Note: the PDK is modified. The flow below ran on IHP SG13G2 with a modified .lib file, in which the cells' delays, pin capacitances and power were randomly rescaled. The results are therefore not those of the original IHP SG13G2. The other PDK files (.lef, .gds, wire RC) are unchanged.

**src/rtl/cpu_controller.sv**
```systemverilog
// cpu_controller
//   Multi-cycle control FSM (FETCH -> DECODE -> EXEC -> MEM -> WB) for the
//   single-issue core. Decodes the instruction register contents and drives
//   the PC / immediate / ALU-src2 / writeback mux selects and the register
//   file, instruction register, PC and data-memory enables.
// Ports
//   clk, rst           : system clock, synchronous active-high reset
//   instr              : instruction register contents (opcode = instr[30:25])
//   imem_ready         : instruction word available (sampled in FETCH only)
//   dmem_ready         : data access completes (sampled in MEM only)
//   alu_zero           : ALU result is zero (branch compare)
//   imem_req, ir_write : fetch request / latch fetched word
//   pc_write, pc_select: PC load enable / next-PC source
//   imm_extend_select, alu_src2_select, write_reg_select, alu_op : datapath selects
//   reg_write, dmem_read, dmem_write : register-file / data-memory enables
//   illegal            : one-cycle pulse on an undecodable opcode
module cpu_controller #(
    parameter int DataSize = 32
) (
    input  logic                clk,
    input  logic                rst,
    input  logic [DataSize-1:0] instr,
    input  logic                imem_ready,
    input  logic                dmem_ready,
    input  logic                alu_zero,
    output logic                imem_req,
    output logic                ir_write,
    output logic                pc_write,
    output logic [1:0]          pc_select,
    output logic [1:0]          imm_extend_select,
    output logic [2:0]          alu_src2_select,
    output logic [1:0]          write_reg_select,
    output logic [4:0]          alu_op,
    output logic                reg_write,
    output logic                dmem_read,
    output logic                dmem_write,
    output logic                illegal
);

    typedef enum logic [2:0] {
        FETCH  = 3'd0,
        DECODE = 3'd1,
        EXEC   = 3'd2,
        MEM    = 3'd3,
        WB     = 3'd4
    } state_t;

    typedef enum logic [3:0] {
        C_ALU, C_ADDI, C_ORI, C_MOVI, C_LWI, C_SWI, C_BR, C_J, C_ILL
    } op_class_t;

    state_t    state;
    op_class_t op_class;
    logic [5:0] opcode;
    logic [1:0] dec_ext;
    logic [2:0] dec_src2;
    logic [1:0] dec_wb;
    logic [4:0] dec_alu;
    logic       branch_taken;
    logic       unused_instr_bits;

    assign opcode            = instr[30:25];
    assign unused_instr_bits = ^{instr[DataSize-1:31], instr[24:15], instr[13:10], instr[7:5]};
    // instr[14] selects BNE over BEQ
    assign branch_taken      = alu_zero ^ instr[14];

    // The instruction register only changes in FETCH, so decoding straight
    // from it keeps the selects stable from DECODE to the end of the instruction.
    always_comb begin
        op_class = C_ILL;
        dec_ext  = 2'b00;
        dec_src2 = 3'b000;
        dec_wb   = 2'b00;
        dec_alu  = 5'd0;
        unique case (opcode)
            6'b100000: begin
                op_class = C_ALU;
                dec_alu  = instr[4:0];
                // shift-by-amount form: sub-op 0 with a nonzero shift field
                if (instr[4:0] == 5'b00000 && instr[9:8] != 2'b00)
                    dec_src2 = 3'b011;
            end
            6'b101000: begin op_class = C_ADDI; dec_ext = 2'b01; dec_src2 = 3'b001; end
            6'b101100: begin op_class = C_ORI;  dec_ext = 2'b10; dec_src2 = 3'b001; dec_alu = 5'd3; end
            6'b100010: begin op_class = C_MOVI; dec_ext = 2'b11; dec_src2 = 3'b001; dec_wb = 2'b01; end
            6'b000010: begin op_class = C_LWI;  dec_src2 = 3'b010; dec_wb = 2'b10; end
            6'b001010: begin op_class = C_SWI;  dec_src2 = 3'b010; end
            6'b100110: begin op_class = C_BR;   dec_src2 = 3'b100; dec_alu = 5'd1; end
            6'b100100: op_class = C_J;
            default:   op_class = C_ILL;
        endcase
    end

    always_ff @(posedge clk) begin
        if (rst) begin
            state <= FETCH;
        end else begin
            unique case (state)
                FETCH:  if (imem_ready) state <= DECODE;
                DECODE: state <= (op_class == C_J || op_class == C_ILL) ? FETCH : EXEC;
                EXEC: begin
                    if (op_class == C_LWI || op_class == C_SWI) state <= MEM;
                    else if (op_class == C_BR)                  state <= FETCH;
                    else                                        state <= WB;
                end
                MEM:    if (dmem_ready) state <= (op_class == C_LWI) ? WB : FETCH;
                WB:     state <= FETCH;
                default: state <= FETCH;
            endcase
        end
    end

    // Outputs are forced low while rst is high so the abort cycle issues no
    // register or memory write regardless of the state being left.
    always_comb begin
        imem_req          = 1'b0;
        ir_write          = 1'b0;
        pc_write          = 1'b0;
        pc_select         = 2'b00;
        imm_extend_select = 2'b00;
        alu_src2_select   = 3'b000;
        write_reg_select  = 2'b00;
        alu_op            = 5'd0;
        reg_write         = 1'b0;
        dmem_read         = 1'b0;
        dmem_write        = 1'b0;
        illegal           = 1'b0;
        if (!rst) begin
            if (state != FETCH) begin
                imm_extend_select = dec_ext;
                alu_src2_select   = dec_src2;
                write_reg_select  = dec_wb;
                alu_op            = dec_alu;
            end
            unique case (state)
                FETCH: begin
                    imem_req = 1'b1;
                    ir_write = imem_ready;
                end
                DECODE: begin
                    if (op_class == C_J) begin
                        pc_write  = 1'b1;
                        pc_select = 2'b10;
                    end else if (op_class == C_ILL) begin
                        pc_write = 1'b1;
                        illegal  = 1'b1;
                    end
                end
                EXEC: begin
                    if (op_class == C_BR) begin
                        pc_write  = 1'b1;
                        pc_select = branch_taken ? 2'b01 : 2'b00;
                    end
                end
                MEM: begin
                    dmem_read  = (op_class == C_LWI);
                    dmem_write = (op_class == C_SWI);
                    pc_write   = (op_class == C_SWI) && dmem_ready;
                end
                WB: begin
                    reg_write = 1'b1;
                    pc_write  = 1'b1;
                end
                default: ;
            endcase
        end
    end

endmodule

```
**config.mk**
```make
export PLATFORM = ihp-sg13g2
export DESIGN_NAME = cpu_controller
export DESIGN_NICKNAME = d
export VERILOG_FILES = /design/src/rtl/cpu_controller.sv
export SDC_FILE = /design/constraint.sdc
export NUM_CORES = 1
export LEC_CHECK = 0
export BUFFER_PORTS_ARGS = -buffer_cell sg13g2_buf_4
export CAP_MARGIN = 20
export CORE_AREA = 18 18 81 84
export CTS_CLUSTER_SIZE = 6
export DETAILED_ROUTE_END_ITERATION = 12
export DIE_AREA = 0 0 99 102
export GPL_TIMING_DRIVEN = 0
export LIB_FILES = /design/modified/sg13g2_stdcell_typ_1p20V_25C.lib
export PLACE_DENSITY = 0.66
export SLEW_MARGIN = 25
export SYNTH_ARGS = -nofsm -noshare
export SYNTH_HDL_FRONTEND = slang
export SYNTH_SLANG_ARGS = --single-unit
```
**constraint.sdc**
```tcl
create_clock -name clk -period 0.8 [get_ports clk]
set_input_delay 0.04 -clock clk [delete_from_list [all_inputs] [get_ports clk]]
set_output_delay 0.04 -clock clk [all_outputs]
set_load 0.02 [all_outputs]
```
**ihp-sg13g2_excerpts/config.mk**
```make
# From ihp-sg13g2/config.mk (excerpt)
# The design's config.mk overrides what is set with ?=.
export DONT_USE_CELLS += \
sg13g2_lgcp_1 \
sg13g2_sighold \
sg13g2_slgcp_1 \
sg13g2_dfrbp_2
export MIN_ROUTING_LAYER    ?= Metal2
export MAX_ROUTING_LAYER    ?= Metal5
```
**ihp-sg13g2_excerpts/tech.lef**
```lef
# From ihp-sg13g2/lef/sg13g2_tech.lef (excerpt)
LAYER Metal1
  TYPE ROUTING ;
  DIRECTION HORIZONTAL ;
  PITCH 0.42 ;
  WIDTH 0.16 ;
END Metal1
LAYER Metal2
  TYPE ROUTING ;
  DIRECTION VERTICAL ;
  PITCH 0.48 ;
  WIDTH 0.20 ;
END Metal2
LAYER Metal3
  TYPE ROUTING ;
  DIRECTION HORIZONTAL ;
  PITCH 0.42 ;
  WIDTH 0.20 ;
END Metal3
LAYER Metal4
  TYPE ROUTING ;
  DIRECTION VERTICAL ;
  PITCH 0.48 ;
  WIDTH 0.20 ;
END Metal4
LAYER Metal5
  TYPE ROUTING ;
  DIRECTION HORIZONTAL ;
  PITCH 0.42 ;
  WIDTH 0.20 ;
END Metal5
# From ihp-sg13g2/lef/sg13g2_stdcell.lef (excerpt)
SITE CoreSite
  CLASS CORE ;
  SIZE 0.48 BY 3.78 ;
END CoreSite
```
**ihp-sg13g2_excerpts/setRC.tcl**
```tcl
# From ihp-sg13g2/setRC.tcl (excerpt)
# Resistance in kohm and capacitance in pF, per um of wire. Final timing uses extracted values instead.
set_layer_rc -layer Metal2 -resistance 2.53519E-03 -capacitance 1.69121E-04
set_layer_rc -layer Metal3 -resistance 1.54329E-03 -capacitance 1.82832E-04
set_layer_rc -layer Metal4 -resistance 6.31424E-04 -capacitance 1.66454E-04
set_layer_rc -layer Metal5 -resistance 6.84051E-04 -capacitance 8.57431E-05
set_wire_rc -signal -resistance 2.07259E-03 -capacitance 1.73072E-04
set_wire_rc -clock -resistance 2.48603E-03 -capacitance 1.44812E-04
```
**ihp-sg13g2_excerpts/modified/cells.lib**
```liberty
/* modified .lib: these are not the original PDK's values */
/* Excerpt of the modified library that the flow read. Cells: for some kinds of gate, the type with
   the most total area after synthesis (run 1). Some cells of the worst setup path after layout (run
   1) are included. Delay tables are given for some arcs of that path, cut to the rows and columns
   near its slews and loads. The other tables are samples, cut to their first index points.
   Everything else is left out. */
/* /design/modified/sg13g2_stdcell_typ_1p20V_25C.lib (modified) */
library (sg13g2_stdcell_typ_1p20V_25C) {
  delay_model : table_lookup;
  capacitive_load_unit (1,pf);
  leakage_power_unit : "1pW";
  time_unit : "1ns";
  voltage_unit : "1V";
  input_threshold_pct_fall : 50;
  input_threshold_pct_rise : 50;
  nom_voltage : 1.2;
  output_threshold_pct_fall : 50;
  output_threshold_pct_rise : 50;
  slew_lower_threshold_pct_fall : 20;
  slew_lower_threshold_pct_rise : 20;
  slew_upper_threshold_pct_fall : 80;
  slew_upper_threshold_pct_rise : 80;
  power_lut_template (POWER_7x7ds1) {
    variable_1 : input_transition_time;
    variable_2 : total_output_net_capacitance;
  }
  lu_table_template (TIMING_DELAY_7x7ds1) {
    variable_1 : input_net_transition;
    variable_2 : total_output_net_capacitance;
  }
  power_lut_template (passive_POWER_7x1ds1) {
    variable_1 : input_transition_time;
  }
  cell (sg13g2_a21oi_1) {
    area : 9.072;
    cell_leakage_power : 115.622;
    pin (Y) {
      direction : "output";
      function : "!((A1*A2)+B1)";
      timing () {
        related_pin : "A1";
        timing_sense : negative_unate;
        timing_type : combinational;
        cell_rise (TIMING_DELAY_7x7ds1) {
          index_1 ("0.0186, 0.0966, 0.174");
          index_2 ("0.001, 0.0234, 0.039");
          values ( \
            "0.0290843, 0.110796, 0.166616", \
            "0.0450416, 0.13092, 0.187004", \
            "0.0537767, 0.14784, 0.204637" \
          );
        }
      }
      internal_power () {
        related_pin : "B1";
        rise_power (POWER_7x7ds1) {
          index_1 ("0.0186, 0.0966, 0.174");
          index_2 ("0.001, 0.0234, 0.039");
          values ( \
            "0.00328512, 0.00394057, 0.00388011", \
            "0.00319805, 0.00357601, 0.00364637", \
            "0.00342363, 0.00346388, 0.00355104" \
          );
        }
      }
    }
    pin (A1) {
      direction : "input";
      capacitance : 0.00343587;
    }
    pin (A2) {
      direction : "input";
      capacitance : 0.00347642;
    }
    pin (B1) {
      direction : "input";
      capacitance : 0.00328125;
    }
  }
  cell (sg13g2_and2_1) {
    area : 9.072;
    cell_leakage_power : 159.628;
    pin (X) {
      direction : "output";
      function : "(A*B)";
      timing () {
        related_pin : "A";
        timing_sense : positive_unate;
        timing_type : combinational;
        cell_rise (TIMING_DELAY_7x7ds1) {
          index_1 ("0.0186, 0.0966, 0.174");
          index_2 ("0.001, 0.0234");
          values ( \
            "0.0656345, 0.133731", \
            "0.0975023, 0.166563", \
            "0.118415, 0.188293" \
          );
        }
      }
    }
    pin (A) {
      direction : "input";
      capacitance : 0.00340703;
    }
    pin (B) {
      direction : "input";
      capacitance : 0.0033984;
    }
  }
  cell (sg13g2_buf_16) {
    area : 45.36;
    cell_leakage_power : 1897.98;
    pin (X) {
      direction : "output";
      function : "A";
    }
    pin (A) {
      direction : "input";
      capacitance : 0.0158564;
    }
  }
  cell (sg13g2_buf_4) {
    area : 14.5152;
    pin (X) {
      direction : "output";
      function : "A";
      timing () {
        related_pin : "A";
        timing_sense : positive_unate;
        timing_type : combinational;
        cell_rise (TIMING_DELAY_7x7ds1) {
          index_1 ("0.0186, 0.0966");
          index_2 ("0.001, 0.0936");
          values ( \
            "0.0460608, 0.0952068", \
            "0.0731653, 0.12308" \
          );
        }
      }
    }
    pin (A) {
      direction : "input";
      capacitance : 0.003443;
    }
  }
  cell (sg13g2_dfrbpq_1) {
    area : 48.9888;
    cell_leakage_power : 428.833;
    pin (Q) {
      direction : "output";
      function : "IQ";
    }
    pin (CLK) {
      direction : "input";
      capacitance : 0.00354519;
      internal_power () {
        rise_power (passive_POWER_7x1ds1) {
          index_1 ("0.0186, 0.0966, 0.174");
          values ( \
            "0.0181168, 0.0174832, 0.0175265" \
          );
        }
      }
    }
    pin (D) {
      direction : "input";
      capacitance : 0.00181711;
    }
    pin (RESET_B) {
      direction : "input";
      capacitance : 0.00651092;
    }
    ff (IQ,IQN) {
      clear : "RESET_B'";
      clocked_on : "CLK";
      next_state : "D";
    }
  }
  cell (sg13g2_dfrbpq_2) {
    area : 50.8032;
    pin (Q) {
      direction : "output";
      function : "IQ";
      timing () {
        related_pin : "CLK";
        timing_sense : non_unate;
        timing_type : rising_edge;
        cell_rise (TIMING_DELAY_7x7ds1) {
          index_1 ("0.0186, 0.0966");
          index_2 ("0.001, 0.0468, 0.078");
          values ( \
            "0.120585, 0.172256, 0.203619", \
            "0.14762, 0.199285, 0.230624" \
          );
        }
      }
    }
    pin (CLK) {
      direction : "input";
      capacitance : 0.0035572;
    }
    pin (D) {
      direction : "input";
      capacitance : 0.0018218;
    }
    pin (RESET_B) {
      direction : "input";
      capacitance : 0.00656732;
    }
    ff (IQ,IQN) {
      clear : "RESET_B'";
      clocked_on : "CLK";
      next_state : "D";
    }
  }
  cell (sg13g2_inv_1) {
    area : 5.4432;
    cell_leakage_power : 64.8933;
    pin (Y) {
      direction : "output";
      function : "!(A)";
      timing () {
        related_pin : "A";
        timing_sense : negative_unate;
        timing_type : combinational;
        cell_rise (TIMING_DELAY_7x7ds1) {
          index_1 ("0.0186, 0.0966, 0.174");
          index_2 ("0.001, 0.0234, 0.039");
          values ( \
            "0.0146009, 0.0602768, 0.0909773", \
            "0.0282817, 0.0904391, 0.122363", \
            "0.0351161, 0.114331, 0.149978" \
          );
        }
      }
    }
    pin (A) {
      direction : "input";
      capacitance : 0.0028101;
    }
  }
  cell (sg13g2_nand2_1) {
    area : 7.2576;
    cell_leakage_power : 77.9958;
    pin (Y) {
      direction : "output";
      function : "!(A*B)";
      timing () {
        related_pin : "A";
        timing_sense : negative_unate;
        timing_type : combinational;
        cell_rise (TIMING_DELAY_7x7ds1) {
          index_1 ("0.0186, 0.0966");
          index_2 ("0.001, 0.0234");
          values ( \
            "0.0172657, 0.0660138", \
            "0.0332163, 0.0984299" \
          );
        }
      }
    }
    pin (A) {
      direction : "input";
      capacitance : 0.00317452;
    }
    pin (B) {
      direction : "input";
      capacitance : 0.00327593;
    }
  }
  cell (sg13g2_nor3_1) {
    area : 9.072;
    pin (Y) {
      direction : "output";
      function : "!(A+B+C)";
      timing () {
        related_pin : "C";
        timing_sense : negative_unate;
        timing_type : combinational;
        cell_fall (TIMING_DELAY_7x7ds1) {
          index_1 ("0.0186, 0.0966");
          index_2 ("0.001, 0.0234");
          values ( \
            "0.0202845, 0.0623109", \
            "0.0403099, 0.101527" \
          );
        }
      }
    }
    pin (A) {
      direction : "input";
      capacitance : 0.00376372;
    }
    pin (B) {
      direction : "input";
      capacitance : 0.00377783;
    }
    pin (C) {
      direction : "input";
      capacitance : 0.00362345;
    }
  }
  cell (sg13g2_nor4_1) {
    area : 10.8864;
    cell_leakage_power : 143.657;
    pin (Y) {
      direction : "output";
      function : "!(A+B+C+D)";
      internal_power () {
        related_pin : "D";
        rise_power (POWER_7x7ds1) {
          index_1 ("0.0186, 0.0966");
          index_2 ("0.001, 0.0234, 0.039");
          values ( \
            "0.0042971, 0.00466304, 0.00464908", \
            "0.00409558, 0.00438731, 0.00442387" \
          );
        }
      }
    }
    pin (A) {
      direction : "input";
      capacitance : 0.00373344;
    }
    pin (B) {
      direction : "input";
      capacitance : 0.00375375;
    }
    pin (C) {
      direction : "input";
      capacitance : 0.00371541;
    }
    pin (D) {
      direction : "input";
      capacitance : 0.00354074;
    }
  }
  cell (sg13g2_o21ai_1) {
    area : 9.072;
    cell_leakage_power : 113.976;
    pin (Y) {
      direction : "output";
      function : "!((A1+A2)*B1)";
      timing () {
        related_pin : "A1";
        timing_sense : negative_unate;
        timing_type : combinational;
        cell_rise (TIMING_DELAY_7x7ds1) {
          index_1 ("0.0186, 0.0966");
          index_2 ("0.001, 0.0234");
          values ( \
            "0.0447838, 0.14983", \
            "0.0638834, 0.171541" \
          );
        }
      }
    }
    pin (A1) {
      direction : "input";
      capacitance : 0.00482132;
    }
    pin (A2) {
      direction : "input";
      capacitance : 0.00477706;
    }
    pin (B1) {
      direction : "input";
      capacitance : 0.00458977;
    }
  }
  cell (sg13g2_or2_2) {
    area : 10.8864;
    pin (X) {
      direction : "output";
      function : "(A+B)";
      timing () {
        related_pin : "A";
        timing_sense : positive_unate;
        timing_type : combinational;
        cell_fall (TIMING_DELAY_7x7ds1) {
          index_1 ("0.0186, 0.0966, 0.174");
          index_2 ("0.001, 0.0468, 0.078");
          values ( \
            "0.108512, 0.179116, 0.212947", \
            "0.136103, 0.207176, 0.241313", \
            "0.15742, 0.229465, 0.263732" \
          );
        }
      }
    }
    pin (A) {
      direction : "input";
      capacitance : 0.00250521;
    }
    pin (B) {
      direction : "input";
      capacitance : 0.0023293;
    }
  }
  cell (sg13g2_or3_1) {
    area : 12.7008;
    cell_leakage_power : 121.923;
    pin (X) {
      direction : "output";
      function : "(A+B+C)";
    }
    pin (A) {
      direction : "input";
      capacitance : 0.00264611;
    }
    pin (B) {
      direction : "input";
      capacitance : 0.00257818;
    }
    pin (C) {
      direction : "input";
      capacitance : 0.00245114;
    }
  }
  cell (sg13g2_tiehi) {
    area : 7.2576;
    cell_leakage_power : 91.1638;
    pin (L_HI) {
      direction : "output";
      function : "1";
    }
  }
  cell (sg13g2_xnor2_1) {
    area : 14.5152;
    cell_leakage_power : 204.505;
    pin (Y) {
      direction : "output";
      function : "!(A^B)";
      timing () {
        related_pin : "A";
        timing_sense : non_unate;
        timing_type : combinational;
        cell_rise (TIMING_DELAY_7x7ds1) {
          index_1 ("0.0186, 0.0966, 0.174");
          index_2 ("0.001, 0.0234");
          values ( \
            "0.0429729, 0.147268", \
            "0.0647309, 0.172681", \
            "0.0782473, 0.19463" \
          );
        }
      }
    }
    pin (A) {
      direction : "input";
      capacitance : 0.00792672;
    }
    pin (B) {
      direction : "input";
      capacitance : 0.00717452;
    }
  }
}
```
The following results are with the modified .lib, not the original.
# Yosys cells after proc, flatten, opt, wreduce, memory -nomap -nowiden
# Cells that the tools add are included.
# word_totals
register_bits	3
input_bits	37
out_inout_bits	21
word_cells	76
# op_classes
n_eq_ne	19
muxes	44
bitwise	1
reduce_logical	11
# ops
operator	n
equality test 6 bit, second input constant	6
one-hot mux 4 bit (8 select lines)	1
one-hot mux 3 bit (4 select lines)	2
2-to-1 mux 3 bit	7
2-to-1 mux 1 bit	19
equality test 4 x 3 -> 1 bit, second input constant	4
2-to-1 mux 2 bit	8
one-hot mux 5 bit (3 select lines)	1
2-to-1 mux 5 bit	2
one-hot mux 2 bit (2 select lines)	2
equality test 3 x 2 -> 1 bit, second input constant	2
equality test 6 x 2 -> 1 bit, second input constant	1
equality test 6 x 4 -> 1 bit, second input constant	1
one-hot mux 2 bit (3 select lines)	1
logical NOT 5 bit	1
equality test 4 bit, second input constant	1
!= test 2 bit, second input constant	2
one-hot mux 1 bit (4 select lines)	1
equality test 3 x 1 -> 1 bit, second input constant	1
equality test 3 bit, second input constant	1
logical NOT 3 bit	1
nonzero test 3 bit	1
OR reduction 3 bit	1
logical AND 1 bit	2
5 further kinds	6

# Logic depth before layout (Yosys ltp)
# Gate-level depths: netlist (run 1).
# depth
word_depth	7
depth_mapped	6
ltp_nobuf	4

# Worst setup path before layout (run 1)
# OpenSTA, ideal clock, no wires.
# synth_timing
kind	reg-to-output
startpoint	reg state[2]
endpoint	out ir_write
arrival_time_ps	711
required_time_ps	760
slack_ps	49
stages_incl_launch_ff	5
path_buffers	1
path_cell_list	dfrbpq_1 -> or2_1 -> buf_1 -> nor3_1 -> and2_1
# synth_via
elab_chain_len	3
# synth_rtl
element	line	text
start, declared	52	state_t state;
start signal, assigned	100	DECODE: state <= (op_class == C_J || op_class == C_ILL) ? FETCH : EXEC;
start signal, assigned	106	MEM: if (dmem_ready) state <= (op_class == C_LWI) ? WB : FETCH;
logical NOT 3 bit	135	unique case (state)
2-to-1 mux 1 bit	135	
2-to-1 mux 1 bit	128	if (!rst) begin
end, declared	27	output logic ir_write,
# Every way passes these cells.

# Worst setup path after layout (run 1)
# layout_timing
startpoint	reg state[2]
endpoint	out imm_extend_select[0]
# layout_via
elab_chain_len	3
# layout_rtl
element	line	text
nonzero test 3 bit	129	if (state != FETCH) begin
2-to-1 mux 2 bit	129	
2-to-1 mux 2 bit	128	
end, declared	30	output logic [1:0] imm_extend_select,
# Every way passes these cells.

# Use of the excerpt's cells after synthesis (run 1)
# synth_cells_by_type
lib_cell	n	total_area_um2
dfrbpq_1	3	147.0
a21oi_1	8	72.6
nor4_1	6	65.3
nor3_1	7	63.5
nand2_1	8	58.1
and2_1	6	54.4
buf_16	1	45.4
or3_1	3	38.1
o21ai_1	4	36.3
xnor2_1	2	29.0
inv_1	5	27.2
buf_4	1	14.5
tiehi	1	7.3
other types (12)	40	391.9
all cells	95	1050.5

# Slew, load and delay along the final worst setup path (run 1)
# Extracted parasitics: loads include the wires, and delays are computed at the effective capacitance, not at the whole load.
# layout_path_start
kind	reg-to-output
launch_clk_at_ns	0.0886
# layout_path_arcs
lib_cell	pins	edges	input_wire_delay_ns	in_slew_ns	load_pF	arc_delay_ns
dfrbpq_2	CLK to Q	rise to rise	0.0000	0.0229	0.0152	0.1381
nor3_1	C to Y	rise to fall	0.0002	0.0317	0.0035	0.0288
or2_2	B to X	fall to fall	0.0000	0.0229	0.0151	0.1261
or2_2	A to X	fall to fall	0.0004	0.0443	0.0303	0.1626
nor3_2	A to Y	fall to rise	0.0003	0.0665	0.0080	0.0992
buf_4	A to X	rise to rise	0.0001	0.0762	0.0252	0.0789
# layout_capture
arrival_time_ns	0.7238
required_time_ns	0.7600
slack_ns	0.0362

The following results are with the modified .lib, not the original.
==> results.md, run 1 <==
- Outcome: completed
- Max-fanout violation count: 0
- Register with the most flip-flops: state
- Worst-case clock buffer depth: 2
- Minimum setup slack among reg-to-reg paths: 220 ps
- Post-route DRC violation count: 0
- Top cells by count, synth: sg13g2_a21oi_1 (8), sg13g2_nand2_1 (8), sg13g2_nor2_1 (8)
- Metal4 usage in global routing: 0%
- Number of ports placed on the die boundary: between 50 and 60
- Net total in the final layout: roughly 190
- Syn avg cell area: between 10 and 15 µm²
- Top cells by area in the synthesized netlist: sg13g2_dfrbpq_1 (14%), sg13g2_a21oi_1 (6.9%), sg13g2_nor4_1 (6.2%)
- Proportion of synthesized chip area in sequential cells: 14.0%
- Total of flip-flops plus latches after synthesis: 3
- Detailed-placement wirelength estimate: 2.88 mm
- Cell count after synthesis: between 90 and 100
- Final antenna-violating net count: 0
- Routed wire length: about 3.5 mm
- Input/output buffers: 37
- Max Clk Rate: 1310 MHz
- Width of the chip: roughly 99 µm
- Final Setup Violations: 0
- Required time of the critical path: 760 ps
- Ratio of cells with drive above 1 in the final layout: between 40% and 50%
- TritonRoute pass-1 iters: 4
- Kind of critical path: register to output port
- Number of clock sinks: 3
- Predominant post-synthesis flop cell: sg13g2_dfrbpq_1
- Final critical-path share of the clock period: 95.5%
- # Taps: 0
- Leakage: 226 nW
- Number of rows in the core area: 17
- Final RePlAce weighted congestion: 0.564
- Post-Route Skew: between 3 and 4 ps
- Final hold vios: 0
- Flip-flop count of the largest register, all copies and words added: 3
- Max Cap Violations: 0
- Via total after detailed routing: around 840
- CTS clock-pin slew for the worst setup and hold paths: 20 ps
- Overall overflow remaining after global route: 0
- Clock buffers created by TritonCTS: 3
- Power per standard cell area: approximately 440 mW/mm²
- GR Util All Layers: roughly 4.9%
- Min Clock Period, post-route: approximately 760 ps
- Crit path arrival time: just over 700 ps
- Startpoint Class: register
- Hold-fix buffer count after cts: 0
- Remaining max-slew budget at the tightest pin: ~94%
- Class of the tightest hold or removal check: input pin to register
- Number of max-slew violations in the final report: 0
- Initial core utilization: 26.2%
- Number of diodes added for antenna fixing: 0
- Registers with the highest flip-flop counts: state: 3 flops
- Distinct cell type count of the synthesized netlist: 25
- Global-route wire length before repair: ~5.6 mm
- Metal3 capacity usage during global routing: 8.03%
- Global route hottest layer: Metal2
- Total power: roughly 0.00079 W
- TritonCTS clock tree: built
- Highest net fanout along the worst path: 5
- Core Box Area: around 0.0040 mm²
- Final std cell area, no fill: about 0.0018 mm²
- Dominant cell type by area after synthesis: sg13g2_dfrbpq_1
- Actual slew at the worst max-slew pin: 141 ps
- RSZ-0062 raised after global routing: true
- Number of warnings issued by yosys: 1
- Cell area after synthesis: about 0.0011 mm²
- Clock Root Buffer: sg13g2_buf_2
- Metal2 GRT Util: between 10% and 20%
- Total Die Area: a little over 0.01 mm²
- Relative area change from synthesis to final layout: 70.5%
- Vertical die dimension: approximately 100 µm
- Vias in the first global route: 826
- # H-tree levels: 1
- Iter 0 DRT Violations: just over 100
- Type of element capturing the critical path: output port
- Area fraction of the dominant cell type after synthesis: ~14%
- Post-detailed-route wirelength per cell: approximately 23 µm
- Pin count of the biggest net entering global routing: 9
- Insertion delay to the later sink of the worst-skew pair: 90 ps
- Core Util, Final: around 45%
- Maximum resistive drop on vdd: about 1100 µV
- Vias per cell: between 5 and 6
- Number of antenna violations at the first check in global routing: 0
- Dpl cell area: roughly 0.0016 mm²
==> what timing repair did <==
action / CTS / global route
hold endpoints to repair: 0 / 0
endpoints found under the setup margin: 10 / 15
resized for setup: 5 / 13
pin swaps: 2 / 9
setup buffers: 2 / 6
==> worst paths after layout <==
check / depth (start not counted) / from / endpoint
worst min-delay path: 3 / dmem_ready / state[2]
worst max register to register: 5 / state[1] / state[1]
worst min register to register: 2 / state[0] / state[0]
worst max-delay path: 5 / state[2] / imm_extend_select[0]
==> logic make-up after synthesis <==
| group | synth area share [%] |
|---|---|
| DFF | 14.0 |
| xor gates and xnor gates | 2.76 |
| other | 0.691 |
| buffers and inverters | 12.8 |
| and+or+nand+nor | 54.1 |
| AOI/OAI and AO/OA | 15.7 |
==> report_power, final <==
group | internal, W | switching [W] | total (W)
registers | 0.000358 | 0.00000352 | 0.000361
logic | 0.000127 | 0.000139 | 0.000265
clock network | 0.000102 | 0.0000572 | 0.000159
total | 0.000586 | 0.000199 | 0.000786
==> worst max-delay path: stages (launching register included) <==
cell,delay [ps]
sg13g2_dfrbpq_2,140
sg13g2_nor3_1,30
sg13g2_or2_2,130
sg13g2_or2_2,160
sg13g2_nor3_2,100
sg13g2_buf_4,80
==> per-layer routing <==
| layer | vias to the layer above | wire length [µm] | part of all wire (%) |
|---|---|---|---|
| Metal3 | 25 | 1630 | 47 |
| Metal2 | 371 | 1770 | 51 |
| Metal1 | 441 | - | - |
| Metal4 | 0 | 89 | 2.6 |
| Metal5 | - | 0 | 0 |
==> final cells by class <==
cell class,count,area (µm²)
buffer,6,94.3
multi-input combinational,78,800
timing repair buffer,50,648
sequential,3,151
tie,3,21.8
fill,268,2220
clock buffer,4,41.7
inverter,5,34.5
==> cells in the final DEF (no fill, tap or decap), types with 4 or more instances in the layout <==
cell and count:
sg13g2_nor3_1 5, sg13g2_nand2b_1 4, sg13g2_a21oi_1 8, sg13g2_nand3_1 6, sg13g2_and2_1 6, sg13g2_buf_4 41, sg13g2_nor4_1 5, sg13g2_nor2_1 7
sg13g2_o21ai_1 4, sg13g2_buf_1 11, sg13g2_buf_2 7, sg13g2_nand2_1 8
==> stage by stage <==
step | TNS, ps | worst slack (ps) | hold slack [ps] | instances
after global placement | 0 | 30.9 | 174 | 134
after CTS | 0 | 0.847 | 92.7 | 144
after detailed placement | -5.08 | -5.08 | 185 | 139
after floorplan | 0 | 49.5 | 122 | 97
final | 0 | 36.2 | 91.9 | 149
after global routing | -70.8 | -21.4 | 90.3 | 149
Note: power is estimated with default switching activity, not from simulation.
==> inputs of run 2 (changes only) <==
CELL_PAD_IN_SITES_DETAIL_PLACEMENT = 1   (was unset)
CELL_PAD_IN_SITES_GLOBAL_PLACEMENT = 1   (was unset)
CORE_AREA = unset   (was 18 18 81 84)
CORE_MARGIN = 18   (was unset)
CORE_UTILIZATION = 24   (was unset)
DIE_AREA = unset   (was 0 0 99 102)
PLACE_DENSITY = 0.84   (was 0.66)
The following results are with the modified .lib, not the original.
==> run 2 against run 1 <==
  * Combinational power is 2% higher
  * Global-route usage down 0.079 points
  * Fmax grew 1.2%
  * Final area grew 0.61%
  * Worst setup slack improved by 9.0 ps
  * Utilization shrank 2.0 points
  * Total power grew 0.13%
  * Sequential power about the same
  * Sequential share of layout area shrank 0.15 points
  * Flip-flop and latch count did not move
  * Critical endpoint is now write_reg_select[1]
  * Highest routed layer unchanged
==> results.md, run 2 (synthesized netlist as in run 1, its figures left out) <==
- Detailed-placement wirelength estimate: around 3 mm
- Outcome: completed
- Power per standard cell area: between 400 and 500 mW/mm²
- Max-fanout violation count: 0
- Dpl cell area: between 0.0015 and 0.002 mm²
- Area used by sequential logic in the layout: approximately 150 µm²
- Post-Route Skew: 2.63 ps
- TritonCTS clock tree: built
- Vias per cell: 5.66
- Via total after detailed routing: between 800 and 900
- Number of clock sinks: 3
- Final hold vios: 0
- Final Setup Violations: 0
- Required time of the critical path: between 700 and 800 ps
- Most common cell after layout, fill and taps aside: sg13g2_buf_4
- Max Clk Rate: approximately 1300 MHz
- Iter 0 DRT Violations: 65
- GR Util All Layers: under 10%
- Filler Cell Count: around 330
- Routed wire length: 3.66 mm
- Worst-case clock buffer depth: 2
- Max stage delay on crit path: ~150 ps
- Final worst setup slack: 45.2 ps
- Net total in the final layout: 183
- Startpoint Class: register
- TritonRoute pass-1 iters: 4
- Flip-flop count of the largest register, all copies and words added: 3
- Min Clock Period, post-route: ~750 ps
- Final sum of negative setup slack: 0 ps
- Remaining max-slew budget at the tightest pin: 94.4%
- Maximum resistive drop on vdd: about 1200 µV
- Proportion of total power due to net switching: about a quarter
- Part of the total power dissipated in the clock network: 20.0%
- Registers with the highest flip-flop counts: state: 3 flops
- Internal power component: a little under 0.0006 W
- Final RePlAce weighted congestion: 0.510
- Relative area change from synthesis to final layout: 71.5%
- Class of the tightest hold or removal check: input pin to register
- Combinational fraction of design power: between 30 and 40%
- Number of rows in the core area: 17
- Standard cell with the maximum stage delay on the critical path: sg13g2_dfrbpq_2
- Final std cell area, no fill: 0.00180 mm²
- Number of max-slew violations in the final report: 0
- Footprint of the multi-input gates: approximately 850 µm²
- Leakage: about 230 nW
- Critical Path, Cell by Cell: nor3_1, or2_2, buf_1, buf_1, nor3_1, buf_4
- RSZ-0062 raised after global routing: true
- Post-detailed-route wirelength per cell: roughly 25 µm
- Hold-fix buffer count after cts: 0
- Width of the chip: approximately 100 µm
- CTS clock-pin slew for the worst setup and hold paths: ~20 ps
- Max Cap Violations: 0
- Highest net fanout along the worst path: 4
- Type of element capturing the critical path: output port
- Clock buffers created by TritonCTS: 3
- Core Box Area: roughly 0.0042 mm²
- Post-route DRC violation count: 0
- Register with the most flip-flops: state
- # H-tree levels: 1
- Net switching component of the power: ~0.00021 W
- Overall overflow remaining after global route: 0
- Final antenna-violating net count: 0
- Commonest non-fill, non-tap cells in the layout: sg13g2_buf_4 (40), sg13g2_buf_2 (8), sg13g2_nand2_1 (8), sg13g2_a21oi_1 (8)
- Ratio of cells with drive above 1 in the final layout: a little under half
- Worst Hold Slack: between 90 and 100 ps
- DP Worst Slack: -10.1 ps
- Total Die Area: approximately 0.010 mm²
- Input/output buffers: 37
- Part of the total power dissipated in sequential elements: 45.7%
- Kind of critical path: register to output port
- Number of antenna violations at the first check in global routing: 0
- Insertion delay to the later sink of the worst-skew pair: 90 ps
- # Taps: 0
- Final critical-path share of the clock period: a little over nine tenths
- Number of diodes added for antenna fixing: 0
- Crit path arrival time: roughly 700 ps
- Actual slew at the worst max-slew pin: approximately 140 ps
- Total power: between 0.0007 and 0.0008 W
- Global-route wire length before repair: roughly 5.8 mm
- Clock Root Buffer: sg13g2_buf_2
- Initial core utilization: roughly a quarter
- Vias in the first global route: slightly below 900
- Vertical die dimension: between 100 and 150 µm
- Pin count of the biggest net entering global routing: 9
- Number of ports placed on the die boundary: 58
run 2: cell types whose count changed in the layout (fill, tap and decap cells not counted), moves of 2 or more:
cell / delta
sg13g2_nor3_1: -2
sg13g2_nor4_2: +3
sg13g2_buf_1: -4
sg13g2_nor3_2: +2
sg13g2_inv_1: +2
sg13g2_nor4_1: -3
run 2: routing by layer:
layer | part of all wire [%] | GRT usage (%) | routed length, µm | vias up
Metal3 | 39 | 6.85 | 1430 | 7
Metal1 | - | - | - | 430
Metal2 | 60 | 13.4 | 2190 | 383
Metal4 | 0.85 | 0 | 31 | 0
Metal5 | 0 | 0 | 0 | -
run 2: cell type report:
cell class	count	area share [%]
plain buffers	6	5.14
multi-input cells	78	47.4
tie cells	3	1.21
inverters	5	1.51
clock buffers	4	2.32
repair buffers	46	34.1
flip-flops and latches	3	8.26
run 2: path summary, 6_finish.rpt:
path / to / slack (ps) / startpoint / cells past startpoint
setup / recovery: write_reg_select[1] / 50 / state[2] / 6
hold / removal: state[2] / 90 / dmem_ready / 3
setup reg to reg: state[1] / 240 / state[1] / 4
hold reg to reg: state[1] / 290 / state[1] / 3
run 2: power groups by stage:
stage	Combinational, W	Clock (W)	Sequential, W
global placement	0.000231	0	0.000360
CTS	0.000251	0.000160	0.000360
detailed placement	0.000243	0	0.000361
finish	0.000270	0.000157	0.000360
global route	0.000294	0.000177	0.000360
floorplan	0.000143	0	0.000360
run 2: per-stage QoR:
step | utilization [%] | std cells
2_1_floorplan | - | 97
3_3_place_gp | 37.9 | 134
3_5_place_dp | 38.8 | 139
4_1_cts | 40.5 | 144
5_1_grt | 42.6 | 145
6_report | 42.6 | 145
run 2: critical path: cells and delay by family, from the launching register on:
family	cells	cell delay, ps
and+or+nand+nor	3	250
DFF	1	150
buffers and inverters	3	230
run 2: repair_timing:
action,in CTS,in global routing
endpoints found under the setup margin,9,17
gates resized for setup,5,14
pin swaps,1,6
hold endpoints to repair,0,0
setup buffers,2,2
